This run uses the IHP SG13G2 PDK with a modified .lib file. The gates' delay, capacitance and power values were changed, so the results differ from those of the original IHP SG13G2. The other PDK files (.lef, .gds, wire RC) are unchanged.

--- src/rtl/ahb_arbiter_rr.sv ---
// rtl/ahb_arbiter_rr.sv - round-robin AHB bus arbiter with burst, lock and split/retry awareness
`timescale 1ns/1ps
module ahb_arbiter_rr #(
  parameter int NUM_MASTERS    = 3,
  parameter int DEFAULT_MASTER = 0
) (
  input  logic                   clock,
  input  logic                   reset,
  input  logic [NUM_MASTERS-1:0] HBUSREQ,
  input  logic [NUM_MASTERS-1:0] HLOCK,
  input  logic [1:0]             HTRANS,
  input  logic [2:0]             HBURST,
  input  logic                   HREADY,
  input  logic [1:0]             HRESP,
  output logic [NUM_MASTERS-1:0] HGRANT,
  output logic [3:0]             HMASTER,
  output logic                   HMASTLOCK,
  output logic [3:0]             HMASTER_D
);

  localparam logic [1:0] TRANS_IDLE   = 2'd0;
  localparam logic [1:0] TRANS_BUSY   = 2'd1;
  localparam logic [1:0] TRANS_NONSEQ = 2'd2;
  localparam logic [1:0] TRANS_SEQ    = 2'd3;
  localparam logic [2:0] BURST_INCR   = 3'd1;
  localparam logic [1:0] RESP_OKAY    = 2'd0;
  localparam logic [3:0] DEF_IDX      = 4'(DEFAULT_MASTER);

  // The grant register doubles as the round-robin pointer: the search
  // always starts just above whoever currently holds the grant.
  logic [NUM_MASTERS-1:0] grant_q, grant_d;
  logic [3:0]             beats_q, beats_d;
  logic                   incr_q, incr_d;
  logic [3:0]             master_q, master_d;
  logic                   mastlock_q, mastlock_d;
  logic [3:0]             master_dph_q, master_dph_d;

  logic [15:0] req_pad;
  logic [15:0] lock_pad;
  logic [3:0]  owner_idx;
  logic [3:0]  next_idx;
  logic [3:0]  start_len;
  logic        resp_err;
  logic        burst_busy;
  logic        incr_hold;
  logic        permit;

  assign req_pad  = 16'(HBUSREQ);
  assign lock_pad = 16'(HLOCK);
  assign resp_err = (HRESP != RESP_OKAY);

  // Decode the one-hot grant into the owner index.
  always_comb begin
    owner_idx = '0;
    for (int i = 0; i < NUM_MASTERS; i++) begin
      if (grant_q[i]) owner_idx = 4'(i);
    end
  end

  // Remaining SEQ beats implied by the burst type of a NONSEQ.
  always_comb begin
    case (HBURST)
      3'd2, 3'd3: start_len = 4'd3;
      3'd4, 3'd5: start_len = 4'd7;
      3'd6, 3'd7: start_len = 4'd15;
      default:    start_len = 4'd0;
    endcase
  end

  // Decide whether the grant may move this cycle. A NONSEQ that opens a
  // fixed-length burst already counts as busy so the owner keeps the bus
  // for its first beat; an INCR burst is held only by the owner's request.
  always_comb begin
    if (HTRANS == TRANS_NONSEQ) begin
      burst_busy = (start_len != 4'd0);
    end else begin
      burst_busy = (beats_q > 4'd1) || ((beats_q == 4'd1) && (HTRANS != TRANS_SEQ));
    end
    incr_hold = req_pad[owner_idx] &&
                (((HTRANS == TRANS_NONSEQ) && (HBURST == BURST_INCR)) ||
                 (incr_q && ((HTRANS == TRANS_SEQ) || (HTRANS == TRANS_BUSY))));
    permit = HREADY && !lock_pad[owner_idx] && (resp_err || (!burst_busy && !incr_hold));
  end

  // Round-robin search from owner+1 upward, wrapping, ending on the owner.
  always_comb begin
    logic       found;
    logic [4:0] cand;
    found    = 1'b0;
    next_idx = DEF_IDX;
    cand     = '0;
    for (int i = 1; i <= NUM_MASTERS; i++) begin
      cand = 5'(owner_idx) + 5'(i);
      if (cand >= 5'(NUM_MASTERS)) cand = cand - 5'(NUM_MASTERS);
      if (!found && req_pad[cand[3:0]]) begin
        found    = 1'b1;
        next_idx = cand[3:0];
      end
    end
  end

  // Next-state for grant, burst tracking and the ownership pipeline.
  always_comb begin
    grant_d      = grant_q;
    beats_d      = beats_q;
    incr_d       = incr_q;
    master_d     = master_q;
    mastlock_d   = mastlock_q;
    master_dph_d = master_dph_q;

    if (permit) begin
      for (int i = 0; i < NUM_MASTERS; i++) begin
        grant_d[i] = (4'(i) == next_idx);
      end
    end

    if (resp_err) begin
      beats_d = 4'd0;
      incr_d  = 1'b0;
    end else if (HREADY && (HTRANS == TRANS_NONSEQ)) begin
      beats_d = start_len;
      incr_d  = (HBURST == BURST_INCR);
    end else if (HREADY && (HTRANS == TRANS_SEQ)) begin
      if (beats_q != 4'd0) beats_d = beats_q - 4'd1;
    end else if (HREADY && (HTRANS == TRANS_IDLE)) begin
      incr_d = 1'b0;
    end

    if (HREADY) begin
      master_d     = owner_idx;
      mastlock_d   = lock_pad[owner_idx];
      master_dph_d = master_q;
    end

    if (reset) begin
      for (int i = 0; i < NUM_MASTERS; i++) begin
        grant_d[i] = (4'(i) == DEF_IDX);
      end
      beats_d      = 4'd0;
      incr_d       = 1'b0;
      master_d     = DEF_IDX;
      mastlock_d   = 1'b0;
      master_dph_d = DEF_IDX;
    end
  end

  // State registers; reset is folded into the next-state logic above.
  always_ff @(posedge clock) begin
    grant_q      <= grant_d;
    beats_q      <= beats_d;
    incr_q       <= incr_d;
    master_q     <= master_d;
    mastlock_q   <= mastlock_d;
    master_dph_q <= master_dph_d;
  end

  assign HGRANT    = grant_q;
  assign HMASTER   = master_q;
  assign HMASTLOCK = mastlock_q;
  assign HMASTER_D = master_dph_q;

endmodule

--- config.mk ---
export PLATFORM = ihp-sg13g2
export DESIGN_NAME = ahb_arbiter_rr
export DESIGN_NICKNAME = d
export VERILOG_FILES = /design/src/rtl/ahb_arbiter_rr.sv
export SDC_FILE = /design/constraint.sdc
export NUM_CORES = 1
export LEC_CHECK = 0
export ABC_AREA = 1
export BUFFER_PORTS_ARGS = -buffer_cell sg13g2_buf_1
export CELL_PAD_IN_SITES_DETAIL_PLACEMENT = 1
export CELL_PAD_IN_SITES_GLOBAL_PLACEMENT = 1
export CORE_MARGIN = 24
export CORE_UTILIZATION = 39
export DETAILED_ROUTE_END_ITERATION = 6
export LIB_FILES = /design/modified/sg13g2_stdcell_typ_1p20V_25C.lib
export PLACE_DENSITY = 0.91
export REMOVE_ABC_BUFFERS = 1
export SLEW_MARGIN = 20
export SYNTH_ARGS = -nofsm -noshare
export SYNTH_HDL_FRONTEND = slang
export SYNTH_SLANG_ARGS = --single-unit
--- constraint.sdc ---
create_clock -name clock -period 1.7 [get_ports clock]
set_input_delay 0 -clock clock [delete_from_list [all_inputs] [get_ports clock]]
set_output_delay 0 -clock clock [all_outputs]
set_load 0.1 [all_outputs]
--- ihp-sg13g2_excerpts/config.mk ---
# Some lines of ihp-sg13g2/config.mk
# The design's config.mk overrides what is set with ?=.
export DONT_USE_CELLS += \
sg13g2_lgcp_1 \
sg13g2_sighold \
sg13g2_slgcp_1 \
sg13g2_dfrbp_2
export MIN_ROUTING_LAYER    ?= Metal2
export MAX_ROUTING_LAYER    ?= Metal5
--- ihp-sg13g2_excerpts/tech.lef ---
# Some lines of ihp-sg13g2/lef/sg13g2_tech.lef
LAYER Metal2
  TYPE ROUTING ;
  DIRECTION VERTICAL ;
  PITCH 0.48 ;
  WIDTH 0.20 ;
END Metal2
LAYER Metal3
  TYPE ROUTING ;
  DIRECTION HORIZONTAL ;
  PITCH 0.42 ;
  WIDTH 0.20 ;
END Metal3
LAYER Metal4
  TYPE ROUTING ;
  DIRECTION VERTICAL ;
  PITCH 0.48 ;
  WIDTH 0.20 ;
END Metal4
LAYER Metal5
  TYPE ROUTING ;
  DIRECTION HORIZONTAL ;
  PITCH 0.42 ;
  WIDTH 0.20 ;
END Metal5
# Some lines of ihp-sg13g2/lef/sg13g2_stdcell.lef
SITE CoreSite
  CLASS CORE ;
  SIZE 0.48 BY 3.78 ;
END CoreSite
--- ihp-sg13g2_excerpts/setRC.tcl ---
# Some lines of ihp-sg13g2/setRC.tcl
# Resistance in kohm and capacitance in pF, per um of wire. Final timing uses extracted values instead.
set_layer_rc -layer Metal2 -resistance 2.53519E-03 -capacitance 1.69121E-04
set_layer_rc -layer Metal3 -resistance 1.54329E-03 -capacitance 1.82832E-04
set_layer_rc -layer Metal4 -resistance 6.31424E-04 -capacitance 1.66454E-04
set_layer_rc -layer Metal5 -resistance 6.84051E-04 -capacitance 8.57431E-05
set_wire_rc -signal -resistance 2.07259E-03 -capacitance 1.73072E-04
set_wire_rc -clock -resistance 2.48603E-03 -capacitance 1.44812E-04
--- ihp-sg13g2_excerpts/modified/cells.lib ---
/* Modified .lib (not the original IHP SG13G2 values) */
/* Excerpt of the modified library that the flow read. It holds, for a selection of cell families,
   the type with the most total area after synthesis of run 1. Some cells of the worst setup path
   after layout of run 1 are included. Delay tables are given for some arcs of that path, cut to the
   rows and columns near its slews and loads. The other tables are samples, cut to their first index
   points. Everything else is left out. */
/* /design/modified/sg13g2_stdcell_typ_1p20V_25C.lib (modified) */
library (sg13g2_stdcell_typ_1p20V_25C) {
  delay_model : table_lookup;
  capacitive_load_unit (1,pf);
  leakage_power_unit : "1pW";
  time_unit : "1ns";
  voltage_unit : "1V";
  input_threshold_pct_fall : 50;
  input_threshold_pct_rise : 50;
  nom_voltage : 1.2;
  output_threshold_pct_fall : 50;
  output_threshold_pct_rise : 50;
  slew_lower_threshold_pct_fall : 20;
  slew_lower_threshold_pct_rise : 20;
  slew_upper_threshold_pct_fall : 80;
  slew_upper_threshold_pct_rise : 80;
  power_lut_template (POWER_7x7ds1) {
    variable_1 : input_transition_time;
    variable_2 : total_output_net_capacitance;
  }
  lu_table_template (TIMING_DELAY_7x7ds1) {
    variable_1 : input_net_transition;
    variable_2 : total_output_net_capacitance;
  }
  power_lut_template (passive_POWER_7x1ds1) {
    variable_1 : input_transition_time;
  }
  cell (sg13g2_a21oi_1) {
    area : 9.072;
    cell_leakage_power : 111.043;
    pin (Y) {
      direction : "output";
      function : "!((A1*A2)+B1)";
      timing () {
        related_pin : "A1";
        timing_sense : negative_unate;
        timing_type : combinational;
        cell_rise (TIMING_DELAY_7x7ds1) {
          index_1 ("0.0186, 0.0966");
          index_2 ("0.001, 0.0234, 0.039");
          values ( \
            "0.0708344, 0.269842, 0.405791", \
            "0.109698, 0.318855, 0.455445" \
          );
        }
      }
    }
    pin (A1) {
      direction : "input";
      capacitance : 0.00304406;
    }
    pin (A2) {
      direction : "input";
      capacitance : 0.00307998;
    }
    pin (B1) {
      direction : "input";
      capacitance : 0.00290707;
    }
  }
  cell (sg13g2_buf_1) {
    area : 7.2576;
    pin (X) {
      direction : "output";
      function : "A";
      timing () {
        related_pin : "A";
        timing_sense : positive_unate;
        timing_type : combinational;
        cell_fall (TIMING_DELAY_7x7ds1) {
          index_1 ("0.0186, 0.0966, 0.174");
          index_2 ("0.001, 0.0234");
          values ( \
            "0.0953839, 0.195283", \
            "0.154721, 0.257266", \
            "0.190812, 0.29587" \
          );
        }
      }
    }
    pin (A) {
      direction : "input";
      capacitance : 0.00226339;
    }
  }
  cell (sg13g2_buf_16) {
    area : 45.36;
    cell_leakage_power : 1953.4;
    pin (X) {
      direction : "output";
      function : "A";
    }
    pin (A) {
      direction : "input";
      capacitance : 0.0170499;
    }
  }
  cell (sg13g2_dfrbpq_1) {
    area : 48.9888;
    cell_leakage_power : 673.881;
    pin (Q) {
      direction : "output";
      function : "IQ";
      timing () {
        related_pin : "CLK";
        timing_sense : non_unate;
        timing_type : rising_edge;
        cell_rise (TIMING_DELAY_7x7ds1) {
          index_1 ("0.0186, 0.0966, 0.174");
          index_2 ("0.001, 0.0234");
          values ( \
            "0.198516, 0.281376", \
            "0.246231, 0.329822", \
            "0.278831, 0.362268" \
          );
        }
      }
    }
    pin (CLK) {
      direction : "input";
      capacitance : 0.00285277;
      internal_power () {
        rise_power (passive_POWER_7x1ds1) {
          index_1 ("0.0186, 0.0966, 0.174");
          values ( \
            "0.00839557, 0.00810198, 0.00812204" \
          );
        }
      }
    }
    pin (D) {
      direction : "input";
      capacitance : 0.00146221;
    }
    pin (RESET_B) {
      direction : "input";
      capacitance : 0.00523926;
    }
    ff (IQ,IQN) {
      clear : "RESET_B'";
      clocked_on : "CLK";
      next_state : "D";
    }
  }
  cell (sg13g2_inv_1) {
    area : 5.4432;
    cell_leakage_power : 59.853;
    pin (Y) {
      direction : "output";
      function : "!(A)";
      timing () {
        related_pin : "A";
        timing_sense : negative_unate;
        timing_type : combinational;
        cell_rise (TIMING_DELAY_7x7ds1) {
          index_1 ("0.0186, 0.0966");
          index_2 ("0.001, 0.0234, 0.039");
          values ( \
            "0.0261172, 0.107819, 0.162734", \
            "0.0505884, 0.161771, 0.218874" \
          );
        }
      }
      internal_power () {
        related_pin : "A";
        rise_power (POWER_7x7ds1) {
          index_1 ("0.0186, 0.0966");
          index_2 ("0.001, 0.0234, 0.039");
          values ( \
            "0.00126025, 0.0016206, 0.00161564", \
            "0.00125987, 0.00142001, 0.00148363" \
          );
        }
      }
    }
    pin (A) {
      direction : "input";
      capacitance : 0.00249468;
    }
  }
  cell (sg13g2_nand2_1) {
    area : 7.2576;
    cell_leakage_power : 125.118;
    pin (Y) {
      direction : "output";
      function : "!(A*B)";
      timing () {
        related_pin : "A";
        timing_sense : negative_unate;
        timing_type : combinational;
        cell_rise (TIMING_DELAY_7x7ds1) {
          index_1 ("0.0186, 0.0966, 0.174");
          index_2 ("0.001, 0.0234");
          values ( \
            "0.0238539, 0.0912033", \
            "0.0458909, 0.135989", \
            "0.0568883, 0.171473" \
          );
        }
        cell_fall (TIMING_DELAY_7x7ds1) {
          index_1 ("0.0186, 0.0966");
          index_2 ("0.001, 0.0234");
          values ( \
            "0.0316568, 0.130349", \
            "0.0555778, 0.173879" \
          );
        }
      }
      internal_power () {
        related_pin : "B";
        rise_power (POWER_7x7ds1) {
          index_1 ("0.0186, 0.0966, 0.174");
          index_2 ("0.001, 0.0234");
          values ( \
            "0.00130434, 0.001403", \
            "0.00120234, 0.00131197", \
            "0.00128013, 0.00127074" \
          );
        }
      }
    }
    pin (A) {
      direction : "input";
      capacitance : 0.00308795;
    }
    pin (B) {
      direction : "input";
      capacitance : 0.00318659;
    }
  }
  cell (sg13g2_nand2_2) {
    area : 10.8864;
    pin (Y) {
      direction : "output";
      function : "!(A*B)";
      timing () {
        related_pin : "B";
        timing_sense : negative_unate;
        timing_type : combinational;
        cell_fall (TIMING_DELAY_7x7ds1) {
          index_1 ("0.0186, 0.0966");
          index_2 ("0.001, 0.0468");
          values ( \
            "0.0352168, 0.139844", \
            "0.0602233, 0.178661" \
          );
        }
      }
    }
    pin (A) {
      direction : "input";
      capacitance : 0.00598303;
    }
    pin (B) {
      direction : "input";
      capacitance : 0.00611305;
    }
  }
  cell (sg13g2_nor2_1) {
    area : 7.2576;
    cell_leakage_power : 143.458;
    pin (Y) {
      direction : "output";
      function : "!(A+B)";
      timing () {
        related_pin : "B";
        timing_sense : negative_unate;
        timing_type : combinational;
        cell_rise (TIMING_DELAY_7x7ds1) {
          index_1 ("0.0186, 0.0966");
          index_2 ("0.001, 0.0234");
          values ( \
            "0.0510389, 0.241753", \
            "0.0839784, 0.292591" \
          );
        }
      }
    }
    pin (A) {
      direction : "input";
      capacitance : 0.00301027;
    }
    pin (B) {
      direction : "input";
      capacitance : 0.00288987;
    }
  }
  cell (sg13g2_o21ai_1) {
    area : 9.072;
    cell_leakage_power : 174.763;
    pin (Y) {
      direction : "output";
      function : "!((A1+A2)*B1)";
      timing () {
        related_pin : "A1";
        timing_sense : negative_unate;
        timing_type : combinational;
        cell_rise (TIMING_DELAY_7x7ds1) {
          index_1 ("0.0186, 0.0966, 0.174");
          index_2 ("0.001, 0.0234, 0.039");
          values ( \
            "0.110957, 0.371221, 0.549433", \
            "0.158278, 0.425013, 0.603696", \
            "0.189047, 0.47105, 0.650386" \
          );
        }
      }
    }
    pin (A1) {
      direction : "input";
      capacitance : 0.00337155;
    }
    pin (A2) {
      direction : "input";
      capacitance : 0.0033406;
    }
    pin (B1) {
      direction : "input";
      capacitance : 0.00320963;
    }
  }
  cell (sg13g2_tiehi) {
    area : 7.2576;
    cell_leakage_power : 101.035;
    pin (L_HI) {
      direction : "output";
      function : "1";
    }
  }
  cell (sg13g2_xnor2_1) {
    area : 14.5152;
    cell_leakage_power : 403.168;
    pin (Y) {
      direction : "output";
      function : "!(A^B)";
      timing () {
        related_pin : "A";
        timing_sense : non_unate;
        timing_type : combinational;
        cell_rise (TIMING_DELAY_7x7ds1) {
          index_1 ("0.0186, 0.0966, 0.174");
          index_2 ("0.001, 0.0234");
          values ( \
            "0.0641874, 0.21997", \
            "0.0966866, 0.257928", \
            "0.116876, 0.290713" \
          );
        }
      }
    }
    pin (A) {
      direction : "input";
      capacitance : 0.00657749;
    }
    pin (B) {
      direction : "input";
      capacitance : 0.00595332;
    }
  }
}
The following results are with the modified .lib, not the original.
**Word level (Yosys, flattened, before mapping)**

Cells that the tools add are included.

- Add/sub/neg operators: 7
- Magnitude comparators: 8
- Eq/ne operators: 15
- Mux-type cells: 28
- Reduce and logical (&&, ||, !) cells: 35

Operators with widths:

| kind | number |
|---|---|
| $mux W4 | 9 |
| $bmux W1 S4 | 5 |
| $lt A4 B5 Y1 const B | 4 |
| $eq A3 B3 Y1 const B | 4 |
| $logic_and A1 B1 Y1 | 12 |
| $mux W1 | 12 |
| $pmux W4 S3 | 1 |
| $sub A3 B2 Y4 const B | 3 |
| $ge A3 B2 Y1 const B | 3 |
| $reduce_bool A2 Y1 | 4 |
| $reduce_bool A4 Y1 | 2 |
| $reduce_or A2 Y1 | 4 |
| $add A2 B2 Y3 const B | 2 |
| $eq A3 B2 Y1 const B | 2 |
| $logic_not A1 Y1 | 5 |
| $eq A1 B4 Y1 const A | 1 |
| $eq A2 B2 Y1 const B | 2 |
| $eq A2 B4 Y1 const A | 1 |
| $eq A4 B1 Y1 const B | 1 |
| $gt A4 B1 Y1 const B | 1 |
| $logic_not A4 Y1 | 1 |
| $logic_or A1 B1 Y1 | 4 |
| $ne A2 B2 Y1 const B | 2 |
| $reduce_and A2 Y1 | 2 |
| 6 further kinds | 6 |

- Register bits: 17
- Input port bits: 16
- Output and inout bits: 12
- Logic and storage cells: 99

**Logic depth before layout (Yosys ltp)**

Gate-level depths: netlist of run 1.

- Depth in word-level cells: 15
- Mapped depth: 12
- Depth with buffers taken out: 12

**Worst setup path before layout of run 1**

Ideal clock, no wire load.

- Path type: register -> register
- From: register grant_q[1] (netlist: HGRANT[1])
- To: register grant_q[2] (netlist: HGRANT[2])
- Setup time: 0.161 ns
- Arrival time: 1.456 ns
- Required time: 1.539 ns
- Setup slack: 0.084 ns
- Cell stages (with the launch flop): 11
- Buffers on the path: 0
- Clock period less this slack: 1.616 ns
- Path through: dfrbpq_1 inv_1 nand3_1 inv_1 nor2_2 nand3_1 nand2_1 inv_1 nand2_1 nor2_1 nor2_1

- Word-level cells in the longest chain between the ends: 15
- Elaborated cells between the ends (all ways): 41
- Classes of those cells: 6 x add/sub; 3 x order compare; 1 x eq/ne; 20 x mux; 11 x reduce/logical

RTL lines:

| item | RTL line | source |
|---|---|---|
| start: declaration | 31 | `logic [NUM_MASTERS-1:0] grant_q, grant_d;` |
| start signal: assignment | 149 | `grant_q <= grant_d;` |
| $mux W1 * | 56 | `if (grant_q[i]) owner_idx = 4'(i);` |
| $mux W2 * | 56 |  |
| $add A2 B1 Y3 | 93 | `cand = 5'(owner_idx) + 5'(i);` |
| $sub A3 B2 Y4 / $ge A3 B2 Y1 (equally long branches) | 94 | `if (cand >= 5'(NUM_MASTERS)) cand = cand - 5'(NUM_MASTERS);` |
| $mux W4 | 94 |  |
| $bmux W1 S4 | 95 | `if (!found && req_pad[cand[3:0]]) begin` |
| $mux W1 (implied by the code) | 95 |  |
| $mux W1 | 95 |  |
| $logic_not A1 Y1 | 95 |  |
| $logic_and A1 B1 Y1 | 95 |  |
| $mux W1 | 95 |  |
| $logic_not A1 Y1 | 95 |  |
| $logic_and A1 B1 Y1 | 95 |  |
| $mux W4 | 95 |  |
| $eq A2 B4 Y1 | 113 | `grant_d[i] = (4'(i) == next_idx);` |

Every way passes the cells marked *; elsewhere a longest branch is shown, timed or not. The select of a mux whose other input is x is not followed.
A chain may end at the register's enable or synchronous reset.

**Final worst setup path of run 1**

- From: input port HBURST[1]
- To: register grant_q[1] (netlist: HGRANT[1])

- Word-level cells in the longest chain between the ends: 9
- Elaborated cells between the ends (all ways): 21
- Classes of those cells: 7 x eq/ne; 2 x mux; 12 x reduce/logical

RTL lines:

| item | RTL line | source |
|---|---|---|
| start: declaration | 12 | `input logic [2:0] HBURST,` |
| $eq A3 B3 Y1 / $eq A3 B2 Y1 (equally long branches) | 62 | `case (HBURST)` |
| $reduce_or A2 Y1 | 62 |  |
| $pmux W4 S3 | 62 |  |
| $reduce_bool A4 Y1 | 75 | `burst_busy = (start_len != 4'd0);` |
| $mux W1 | 74 | `if (HTRANS == TRANS_NONSEQ) begin` |
| $logic_not A1 Y1 | 82 | `permit = HREADY && !lock_pad[owner_idx] && (resp_err \|\| (!burst_busy && !incr_hold));` |
| $logic_and A1 B1 Y1 * | 82 |  |
| $logic_or A1 B1 Y1 * | 82 |  |
| $logic_and A1 B1 Y1 * | 82 |  |

Every way passes the cells marked *; elsewhere a longest branch is shown, timed or not.

**Use of the excerpt's cells after synthesis of run 1**

Cells by type:

| cell type | number | area of all instances (µm²) |
|---|---|---|
| dfrbpq_1 | 13 | 636.9 |
| nand2_1 | 35 | 254.0 |
| inv_1 | 27 | 147.0 |
| o21ai_1 | 11 | 99.8 |
| nand2_2 | 6 | 65.3 |
| a21oi_1 | 6 | 54.4 |
| nor2_1 | 7 | 50.8 |
| buf_16 | 1 | 45.4 |
| buf_1 | 5 | 36.3 |
| xnor2_1 | 1 | 14.5 |
| tiehi | 1 | 7.3 |
| other types (10) | 34 | 342.9 |
| all cells | 147 | 1754.5 |

**Cell delays on the worst setup path of the routed design of run 1**

Extracted parasitics: loads include the wires, and delays are computed at the effective capacitance, not at the whole load.

- Path type: input -> register
- Arrival at the input port: 0.0000 ns

Arcs:

| cell type | pins | edge in and out | input wire delay (ns) | slew at the input (ns) | fanout | load capacitance (pF) | cell delay (ns) |
|---|---|---|---|---|---|---|---|
| dlygate4sd3_1 | A->X | fall->fall | 0.0000 | 0.0001 | 1 | 0.0043 | 0.6518 |
| buf_1 | A->X | fall->fall | 0.0000 | 0.0732 | 2 | 0.0083 | 0.1699 |
| nor2_1 | B->Y | fall->rise | 0.0000 | 0.0648 | 4 | 0.0210 | 0.2503 |
| nand2_1 | B->Y | rise->fall | 0.0002 | 0.2723 | 1 | 0.0040 | 0.1100 |
| nand2_1 | B->Y | fall->rise | 0.0000 | 0.0709 | 1 | 0.0081 | 0.0711 |
| nand2_2 | B->Y | rise->fall | 0.0001 | 0.0561 | 1 | 0.0064 | 0.0603 |
| nand2_2 | A->Y | fall->rise | 0.0000 | 0.0377 | 1 | 0.0074 | 0.0368 |
| nand2b_2 | B->Y | rise->fall | 0.0000 | 0.0392 | 5 | 0.0242 | 0.0916 |
| nand2_1 | A->Y | fall->rise | 0.0002 | 0.0890 | 1 | 0.0044 | 0.0569 |
| nand2_1 | A->Y | rise->fall | 0.0000 | 0.0529 | 1 | 0.0080 | 0.0757 |
| nor2_1 | B->Y | fall->rise | 0.0001 | 0.0740 | 1 | 0.0022 | 0.0855 |

- Arrival time: 1.6607 ns
- Required time: 1.8974 ns
- Setup slack: 0.2367 ns

The following results are with the modified .lib, not the original.
==> results of run 1 <==
==> cell usage after synthesis <==
library cell,number,area share (%)
xnor2_1,1,0.83
nor2_1,7,2.9
tiehi,1,0.41
a21oi_1,6,3.1
nand4_1,3,1.9
buf_16,1,2.6
inv_1,27,8.4
nor2_2,4,2.5
tielo,1,0.41
nand2b_2,1,0.83
nor3_1,1,0.52
buf_1,5,2.1
dfrbpq_1,13,36
nand2_2,6,3.7
inv_8,1,1.0
nand2b_1,1,0.52
buf_4,1,0.83
nand3_1,20,10
o21ai_1,11,5.7
nand2_1,35,14
a21o_1,1,0.72
==> routing by layer <==
layer	global-route usage, %	part of all wire, %	up-vias	routed length (um)
Metal4	0	3.6	0	139
Metal1	-	-	526	-
Metal2	11.4	56	441	2170
Metal3	6.02	41	21	1580
Metal5	0	0	-	0
==> cells by family (layout without fill, tap and decap cells) <==
group | count (synthesis) | count (layout)
AOI/OAI and AO/OA | 18 | 18
DFF | 13 | 13
xor gates and xnor gates | 1 | 1
buffers and inverters | 35 | 59
other | 2 | 17
and+or+nand+nor | 78 | 78
==> sequential cells by signal, indices dropped and copies added (netlist names) <==
register	count
HGRANT	3
HMASTER	2
HMASTER_D	2
incr_q	1
beats_q	4
HMASTLOCK	1
==> final cells by class <==
type                    instances  area share, %
inverters                      28           8.15
clock buffers                   4           1.79
tie cells                      17           6.09
multi-input cells              97           41.6
repair buffers                 27           10.9
flip-flops and latches         13           31.5
==> stage by stage <==
| step | setup TNS, ns | area [um^2] | total power [mW] | util (%) |
|---|---|---|---|---|
| global route | 0 | 2020 | 0.677 | 47.2 |
| floorplan | -0.00877 | 1770 | 0.500 | - |
| finish | 0 | 2020 | 0.635 | 47.2 |
| global placement | 0 | 1970 | 0.537 | 46.0 |
| CTS | 0 | 2020 | 0.640 | 47.2 |
| detailed placement | 0 | 1970 | 0.547 | 46.0 |
==> critical path, stage by stage <==
cell	delay, ns
dlygate4sd3_1	0.65
buf_1	0.17
nor2_1	0.25
nand2_1	0.11
nand2_1	0.07
nand2_2	0.06
nand2_2	0.04
nand2b_2	0.09
nand2_1	0.06
nand2_1	0.08
nor2_1	0.09
==> power groups by stage <==
stage,sequential [mW],clock (mW),combinational (mW)
after floorplan,0.405,0,0.0948
after global placement,0.346,0,0.191
after detailed placement,0.347,0,0.200
after CTS,0.337,0.0997,0.202
after global routing,0.340,0.116,0.221
final,0.337,0.0960,0.202
==> path summary, 6_finish.rpt <==
| path | from | to | depth (start not counted) |
|---|---|---|---|
| setup reg to reg | HGRANT[2]$_SDFFE_PP0P_ | HGRANT[1]$_SDFFE_PP0P_ | 10 |
| hold / removal | HBURST[2] | beats_q[2]$_SDFFE_PP0P_ | 5 |
| hold reg to reg | HMASTER[1]$_SDFFE_PP0P_ | HMASTER_D[1]$_SDFFE_PP0P_ | 2 |
| setup / recovery | HBURST[1] | HGRANT[1]$_SDFFE_PP0P_ | 11 |
==> timing repair <==
action	in CTS	in global routing
hold endpoints to repair	1	0
hold buffers	1	0
resized for setup	0	0
==> flow_summary_export.csv, run 1 <==
group,metric,value,unit
die,io_pins,28,
outcome,status,"complete, no violations",
placement,dp_slack,0.330,ns
critical_path,worstPathArrival,1.66,ns
critical_path,crit_fanout,5,
die,tap_cells,0,
clock_network,cts_root_buf,"buf_2",
die,die_h,115,um
power_and_ir_drop,p_leak,209,nW
clock_network,cts_buffers,3,
yosys,synth_mux_area_share,0,%
clock_network,clock_tree.buffer_depth,2,
timing,max_freq,683,MHz
placement,placed_cells,181,
yosys,synth_cell_types,21,
detailed_routing,vias,988,
cells_and_area,final_common_cell,"nand2_1",
cells_and_area,multi_input_area,842,um^2
die,rows,17,
clock_network,clk_latency,0.35,ns
cells_and_area,fin_nets,203,
flow_run,drv_cap,0,
yosys,synth_compound_area_share,9.51,%
placement,io_buffers,23,
yosys,synth-xor-area-share,0.827,%
clock_network,clkTransAtPathRegs,0.16,ns
power_and_ir_drop,vdd_ir_drop_max,3.02,mV
clock_network,tritoncts,"built",
cells_and_area,final.fill_count,355,
cells_and_area,n_antenna_cell,0,
clock_network,post-cts-setup-buffers,0,
critical_path,path_class,"input port to flop",
timing,finClkSkew,0.0160,ns
timing,slew_viol_final,0,
yosys,synth-simple-area-share,37.6,%
power_and_ir_drop,p_int,0.384,mW
critical_path,r2r_setup_slack,0.29,ns
global_route,grt_use_total,4.20,%
yosys,syn_area_per_cell,11.9,um^2
power_and_ir_drop,power.density,314,mW/mm^2
timing,setup_viol_count_final,0,
critical_path,cp.required,1.90,ns
power_and_ir_drop,p_clk_share,15.1,%
cells_and_area,drive_gt1_share,9.14,%
cells_and_area,mostFrequentLayoutCells,"35 x nand2_1, 27 x inv_1, 25 x buf_1",
power_and_ir_drop,switching_share,39.5,%
detailed_routing,drtAntennaViolNets,0,
die,initial_core_util,40.9,%
detailed_routing,dr.pass1.iters,4,
global_route,overflow,0,
power_and_ir_drop,p_sw,0.251,mW
power_and_ir_drop,p_comb_share,31.7,%
die,die-area,0.0132,mm^2
detailed_routing,drc,0,
detailed_routing,via_per_inst,5.31,
yosys,synth_seq_area_share,36.3,%
detailed_routing,first_iter_violations,77,
yosys,ys_ff_latch,13,
global_route,grt_pass1_vias,999,
global_route,antenna_found_initial,0,
timing,setup_slack,0.237,ns
global_route,grt_pass1_wl,6080,um
power_and_ir_drop,pwr-share-seq,53.1,%
yosys,syn_inst,147,
critical_path,cp-end-kind,"flop",
timing,period_share,86.1,%
detailed_routing,totalWireLength,3900,um
timing,worstMarginPinSlew,0.788,ns
cells_and_area,regArea,637,um^2
timing,drv_fanout,0,
clock_network,h-tree-depth,1,
clock_network,clock_sinks,13,
placement,hpwl,3330,um
timing,fin_crit,1.46,ns
timing,hold_slack,0.0203,ns
detailed_routing,avgRoutedWirePerCell,20.9,um
timing,hold_viol_final,0,
timing,rsz0062_at_grt,"false",
worst_hold_path,hold_class,"input port to flop",
critical_path,cp-start-kind,"input port",
placement,globalplace.congestion,0.479,
yosys,ys_warn_count,1,
timing,relSlewSlack,68.6,%
die,core-area,0.00429,mm^2
die,die_w,115,um
yosys,synth_comb_area_leader,"simple AND/OR/NAND/NOR gates",
cells_and_area,syn_to_final_growth,15.4,%
yosys,synthesis.area,0.00175,mm^2
global_route,grt_max_degree,9,
cells_and_area,final_cells,186,
No activity file was read; power rests on OpenSTA's default activity.
==> run 2: changes to the inputs <==
--- a/config.mk
+++ b/config.mk
@@ -12,6 +12,7 @@
 export CORE_MARGIN = 24
 export CORE_UTILIZATION = 39
 export DETAILED_ROUTE_END_ITERATION = 6
+export HOLD_SLACK_MARGIN = 0.02
 export LIB_FILES = /design/modified/sg13g2_stdcell_typ_1p20V_25C.lib
 export PLACE_DENSITY = 0.91
 export REMOVE_ABC_BUFFERS = 1
==> constraint.sdc (replaced) <==
create_clock -name clock -period 1.7 [get_ports clock]
set_input_delay 0.17 -clock clock [delete_from_list [all_inputs] [get_ports clock]]
set_output_delay 0.17 -clock clock [all_outputs]
set_load 0.1 [all_outputs]
The following results are with the modified .lib, not the original.
==> flow_summary_export.csv, run 2 (same netlist as run 1, synthesis figures left out) <==
group,metric,value,unit
outcome,status,"complete, no violations",
global_route,antenna_found_initial,0,
die,core-area,0.00429,mm^2
critical_path,critPathMaxStageDelay,0.34,ns
clock_network,tritoncts,"built",
global_route,grt_pass1_wl,6050,um
timing,drv_fanout,0,
timing,finClkSkew,0.00723,ns
clock_network,clock_sinks,13,
detailed_routing,drc,0,
timing,rsz0062_at_grt,"false",
detailed_routing,drt-metal2-wl,2210,um
critical_path,r2r_start,"HGRANT[2]$_SDFFE_PP0P_",
power_and_ir_drop,p_clk_share,15.1,%
timing,setup_tns,0,ns
detailed_routing,vias,950,
clock_network,cts_hold_buffers,0,
flow_run,drv_cap,0,
clock_network,clock_tree.buffer_depth,2,
power_and_ir_drop,p_comb_share,32.4,%
timing,setup_slack,0.229,ns
die,die-area,0.0132,mm^2
cells_and_area,largest_reg_flops,4,
clock_network,cts_resized,0,
cells_and_area,fin_nets,202,
timing,worstMarginPinSlew,0.402,ns
critical_path,path_class,"flop to flop",
power_and_ir_drop,pwr-share-seq,52.5,%
critical_path,crit_buf_inv,2,
critical_path,crit_family,"simple AND/OR/NAND/NOR gates",
timing,setup_viol_count_final,0,
cells_and_area,mostFrequentLayoutCells,"35 x nand2_1, 27 x inv_1, 20 x nand3_1",
timing,fin_crit,1.47,ns
die,rows,17,
timing,hold_slack,0.173,ns
detailed_routing,dr.pass1.iters,4,
critical_path,cp.required,1.92,ns
cells_and_area,n_antenna_cell,0,
global_route,overflow,0,
timing,hold_viol_final,0,
placement,dpl_cell_area,0.00200,mm^2
placement,io_buffers,23,
cells_and_area,drive_gt1_share,13.5,%
die,io_pins,28,
critical_path,critPathSlowestCell,"dfrbpq_1",
global_route,use_metal4,0,%
timing,max_freq,680,MHz
detailed_routing,totalWireLength,3810,um
global_route,grt_pass1_vias,982,
placement,globalplace.congestion,0.485,
worst_hold_path,hold_start,"HBURST[1]",
placement,dp_slack,0.269,ns
detailed_routing,avgRoutedWirePerCell,20.6,um
clock_network,h-tree-depth,1,
placement,hpwl,3200,um
timing,slew_viol_final,0,
global_route,use_metal3,6.16,%
timing,period_share,86.5,%
detailed_routing,first_iter_violations,44,
timing,relSlewSlack,84.0,%
clock_network,clk_latency,0.35,ns
die,initial_core_util,40.9,%
power_and_ir_drop,vdd_ir_drop_max,1.97,mV
cells_and_area,largest_register,"beats_q",
cells_and_area,final_area,0.00204,mm^2
cells_and_area,final_common_cell,"nand2_1",
critical_path,cp-start-kind,"flop",
clock_network,post-cts-setup-buffers,0,
global_route,grt_use_total,4.18,%
clock_network,clkTransAtPathRegs,0.16,ns
die,tap_cells,0,
detailed_routing,drtAntennaViolNets,0,
critical_path,critPathLaunch,"HGRANT[2]$_SDFFE_PP0P_",
clock_network,cts_root_buf,"buf_2",
clock_network,cts_buffers,3,
power_and_ir_drop,power.total,0.638,mW
placement,placed_cells,181,
power_and_ir_drop,p_sw,0.250,mW
global_route,grt_max_degree,9,
critical_path,cpMostUsedCell,"nand2_2",
detailed_routing,wl_metal4,53,um
global_route,use_metal2,11.2,%
critical_path,cp_cell_sequence,"buf_8 -> inv_8 -> nand3_1 -> nand3_1 -> nand2_2 -> nand2_2 -> nand2_2 -> nand2b_2 -> nor2_2 -> nand2_1 -> nand2_1",
power_and_ir_drop,p_leak,210,nW
critical_path,crit_fanout,8,
die,die_h,115,um
cells_and_area,final_cells,185,
power_and_ir_drop,switching_share,39.2,%
die,die_w,115,um
power_and_ir_drop,p_int,0.387,mW
detailed_routing,via_per_inst,5.14,
global_route,busiest_layer,"Metal2",
power_and_ir_drop,power.density,313,mW/mm^2
worst_hold_path,hold_class,"input port to flop",
critical_path,worstPathArrival,1.69,ns
critical_path,cp-end-kind,"flop",
detailed_routing,dr_wl_metal3,1550,um
cells_and_area,syn_to_final_growth,16.1,%
cells_and_area,final_core_util,47.5,%
## run 2: cell types whose count changed in the layout (fill, tap and decap cells not counted), sizes merged
cell and delta:
dlygate4sd3 -1
## run 2: per-layer routing
metal	part of all wire (%)	vias to the layer above
Metal5	0	-
Metal4	1.4	0
Metal3	41	10
Metal2	58	418
Metal1	-	522
## run 2: cell type report
| class | count | area (um^2) |
|---|---|---|
| Timing Repair Buffer | 26 | 234 |
| Inverter | 28 | 165 |
| Fill cell | 347 | 2250 |
| Tie cell | 17 | 123 |
| Multi-Input combinational cell | 97 | 842 |
| Sequential cell | 13 | 637 |
| Clock buffer | 4 | 36.3 |
## run 2: worst reg2reg max path, delay by kind of cell (launching register included)
family	cells	stage delay, ns
buffers and inverters	2	0.27
and+or+nand+nor	9	0.74
DFF	1	0.34
## run 2: final timing paths
| check | endpoint | slack [ns] | cells after the start |
|---|---|---|---|
| min reg2reg | HMASTER_D[0]$_SDFFE_PP0P_ | 0.43 | 2 |
| min | beats_q[3]$_SDFFE_PP0P_ | 0.17 | 5 |
| max | HGRANT[0]$_SDFFE_PP1P_ | 0.23 | 11 |
| max reg2reg | HGRANT[0]$_SDFFE_PP1P_ | 0.23 | 11 |
## run 2: power groups by stage
stage	logic (mW)	registers, mW	clock network (mW)
after floorplan	0.0948	0.405	0
after global placement	0.198	0.344	0
after detailed placement	0.205	0.345	0
after CTS	0.206	0.336	0.0985
after global routing	0.224	0.338	0.112
final	0.206	0.335	0.0963
==> run 3: changes to the inputs <==
--- a/config.mk
+++ b/config.mk
@@ -5,7 +5,6 @@
 export SDC_FILE = /design/constraint.sdc
 export NUM_CORES = 1
 export LEC_CHECK = 0
-export ABC_AREA = 1
 export BUFFER_PORTS_ARGS = -buffer_cell sg13g2_buf_1
 export CELL_PAD_IN_SITES_DETAIL_PLACEMENT = 1
 export CELL_PAD_IN_SITES_GLOBAL_PLACEMENT = 1
==> constraint.sdc (replaced) <==
create_clock -name clock -period 1.7 [get_ports clock]
set_input_delay 0.17 -clock clock [delete_from_list [all_inputs] [get_ports clock]]
set_output_delay 0.17 -clock clock [all_outputs]
set_load 0.01 [all_outputs]
The following results are with the modified .lib, not the original.
==> flow_summary_export.csv, run 3 <==
group,metric,value,unit
outcome,status,"complete, no violations",
timing,drv_fanout,0,
placement,io_buffers,23,
yosys,ys_top_cells_by_area,"dfrbpq_1 42%, a21oi_1 7.8%, nor2b_1 4.8%, nand2_1 4.3%, nor2_1 3.8%",
die,initial_core_util,43.2,%
cells_and_area,drive_gt1_share,6.00,%
yosys,syn_area_per_cell,14.2,um^2
global_route,antenna_found_initial,0,
cells_and_area,final_common_cell,"buf_1",
timing,period_share,99.0,%
critical_path,cp-end-kind,"flop",
critical_path,cp-start-kind,"flop",
yosys,ys_ff_latch,13,
yosys,synth-simple-area-share,32.1,%
clock_network,cts_buffers,3,
critical_path,crit_fanout,4,
detailed_routing,first_iter_violations,52,
global_route,overflow,0,
cells_and_area,largest_reg_flops,4,
yosys,syn_inst,107,
die,io_pins,28,
critical_path,path_class,"flop to flop",
die,die_h,110,um
yosys,synth_area_leader_cell,"dfrbpq_1",
yosys,ys_warn_count,1,
cells_and_area,n_antenna_cell,0,
cells_and_area,fin_nets,167,
global_route,grt_pass1_vias,833,
placement,hpwl,2950,um
detailed_routing,drc,0,
clock_network,tritoncts,"built",
die,tap_cells,0,
clock_network,h-tree-depth,1,
yosys,synth_cell_types,27,
timing,hold_slack,0.130,ns
flow_run,drv_cap,0,
cells_and_area,syn_to_final_growth,20.0,%
cells_and_area,largest_register,"beats_q",
timing,relSlewSlack,89.2,%
cells_and_area,final_core_util,51.8,%
timing,slew_viol_final,0,
timing,finClkSkew,0.00411,ns
detailed_routing,avgRoutedWirePerCell,23.7,um
die,core-area,0.00351,mm^2
detailed_routing,totalWireLength,3550,um
timing,hold_viol_final,0,
yosys,synth_seq_area_share,42.0,%
timing,max_freq,594,MHz
yosys,netlist_top_cells_count,"13 x a21oi_1, 13 x dfrbpq_1, 9 x nand2_1",
clock_network,clock_sinks,13,
critical_path,worstPathArrival,1.89,ns
clock_network,clock_tree.buffer_depth,2,
yosys,synth-xor-area-share,0,%
timing,fin_crit,1.68,ns
die,die_w,110,um
detailed_routing,via_per_inst,5.35,
clock_network,cts_root_buf,"buf_2",
detailed_routing,drtAntennaViolNets,0,
power_and_ir_drop,power.density,263,mW/mm^2
power_and_ir_drop,vdd_ir_drop_max,1.12,mV
timing,setup_slack,0.0177,ns
die,rows,15,
clock_network,clkTransAtPathRegs,0.15,ns
global_route,grt_pass1_wl,5410,um
die,die-area,0.0122,mm^2
detailed_routing,dr.pass1.iters,4,
critical_path,cp.required,1.91,ns
clock_network,cts_hold_buffers,0,
clock_network,clk_latency,0.34,ns
yosys,synth_flop_cell,"dfrbpq_1",
detailed_routing,vias,802,
cells_and_area,final.fill_count,269,
placement,globalplace.congestion,0.496,
yosys,synthesis.area,0.00152,mm^2
yosys,synth_top_area_share,42.0,%
yosys,synth_comb_area_leader,"simple AND/OR/NAND/NOR gates",
global_route,grt_use_total,3.96,%
timing,worstMarginPinSlew,0.271,ns
worst_hold_path,hold_class,"input port to flop",
power_and_ir_drop,p_leak,153,nW
yosys,synth_compound_area_share,16.1,%
global_route,grt_max_degree,9,
cells_and_area,mostFrequentLayoutCells,"32 x buf_1, 13 x tiehi, 13 x a21oi_1",
placement,dp_slack,0.0311,ns
timing,setup_viol_count_final,0,
yosys,synth_mux_area_share,2.39,%
[run 3: cell count changes after synthesis, moves of 4 or more]
cell / delta
or2_1: +4
nor2b_1: +8
nand3_1: -17
nand2_1: -26
o21ai_1: -5
a21oi_1: +7
nand2_2: -6
inv_1: -23
nor3_1: +4
[run 3: where the power goes]
part	switching [mW]	internal (mW)
Sequential	0.00449	0.314
Combinational	0.0459	0.0203
Clock	0.0682	0.0251
Total	0.119	0.359
[run 3: path summary, 6_finish.rpt]
kind	startpoint	to	slack [ns]	cells after the start
setup reg to reg	beats_q[3]$_SDFFE_PP0P_	HGRANT[1]$_SDFFE_PP0P_	0.02	6
hold reg to reg	HMASTER_D[0]$_SDFFE_PP0P_	HMASTER_D[0]$_SDFFE_PP0P_	0.43	2
hold / removal	HBURST[1]	beats_q[3]$_SDFFE_PP0P_	0.13	3
setup / recovery	beats_q[3]$_SDFFE_PP0P_	HGRANT[1]$_SDFFE_PP0P_	0.02	6
[run 3: kinds of logic (layout without fill, tap and decap cells)]
family / Yosys count / in the layout
AO/OA/AOI/OAI: 25 / 25
buffers and inverters: 12 / 40
flip-flops: 13 / 13
multiplexers: 2 / 2
other: 2 / 17
AND/OR/NAND/NOR: 53 / 53
[run 3: metal layers]
layer	part of all wire, %	wire length [um]	global-route usage [%]	up-vias
Metal4	1.2	42	0	0
Metal3	36	1260	5.42	10
Metal1	-	-	-	441
Metal2	63	2250	11.1	351
Metal5	0	0	0	-
[run 3: critical path, stage by stage (launching register included)]
cell and delay [ns]:
dfrbpq_1 0.32, or2_2 0.18, or4_1 0.23, a22oi_1 0.18, buf_1 0.30, a21o_1 0.23
a21oi_1 0.10
[run 3: stage by stage]
stage | cell area (um^2) | TNS (ns) | total power, mW | std cells
after global placement | 1750 | 0 | 0.388 | 142
after CTS | 1790 | 0 | 0.479 | 146
final | 1820 | 0 | 0.478 | 150
after detailed placement | 1750 | 0 | 0.391 | 142
after global routing | 1820 | -0.109 | 0.508 | 150
after floorplan | 1550 | 0 | 0.364 | 114
[run 3: timing repair]
item                       in CTS  in global routing
gates resized for setup         0                  1
setup buffers                   0                  4
setup endpoints to repair       0                  3
[run 3: area by class of cell]
cell class / instances / area [um^2] / share of cell area [%]
Clock buffer: 4 / 36.3 / 1.99
Inverter: 4 / 21.8 / 1.20
Tie cell: 17 / 123 / 6.78
Timing Repair Buffer: 32 / 232 / 12.8
Multi-Input combinational cell: 80 / 767 / 42.2
Sequential cell: 13 / 639 / 35.1
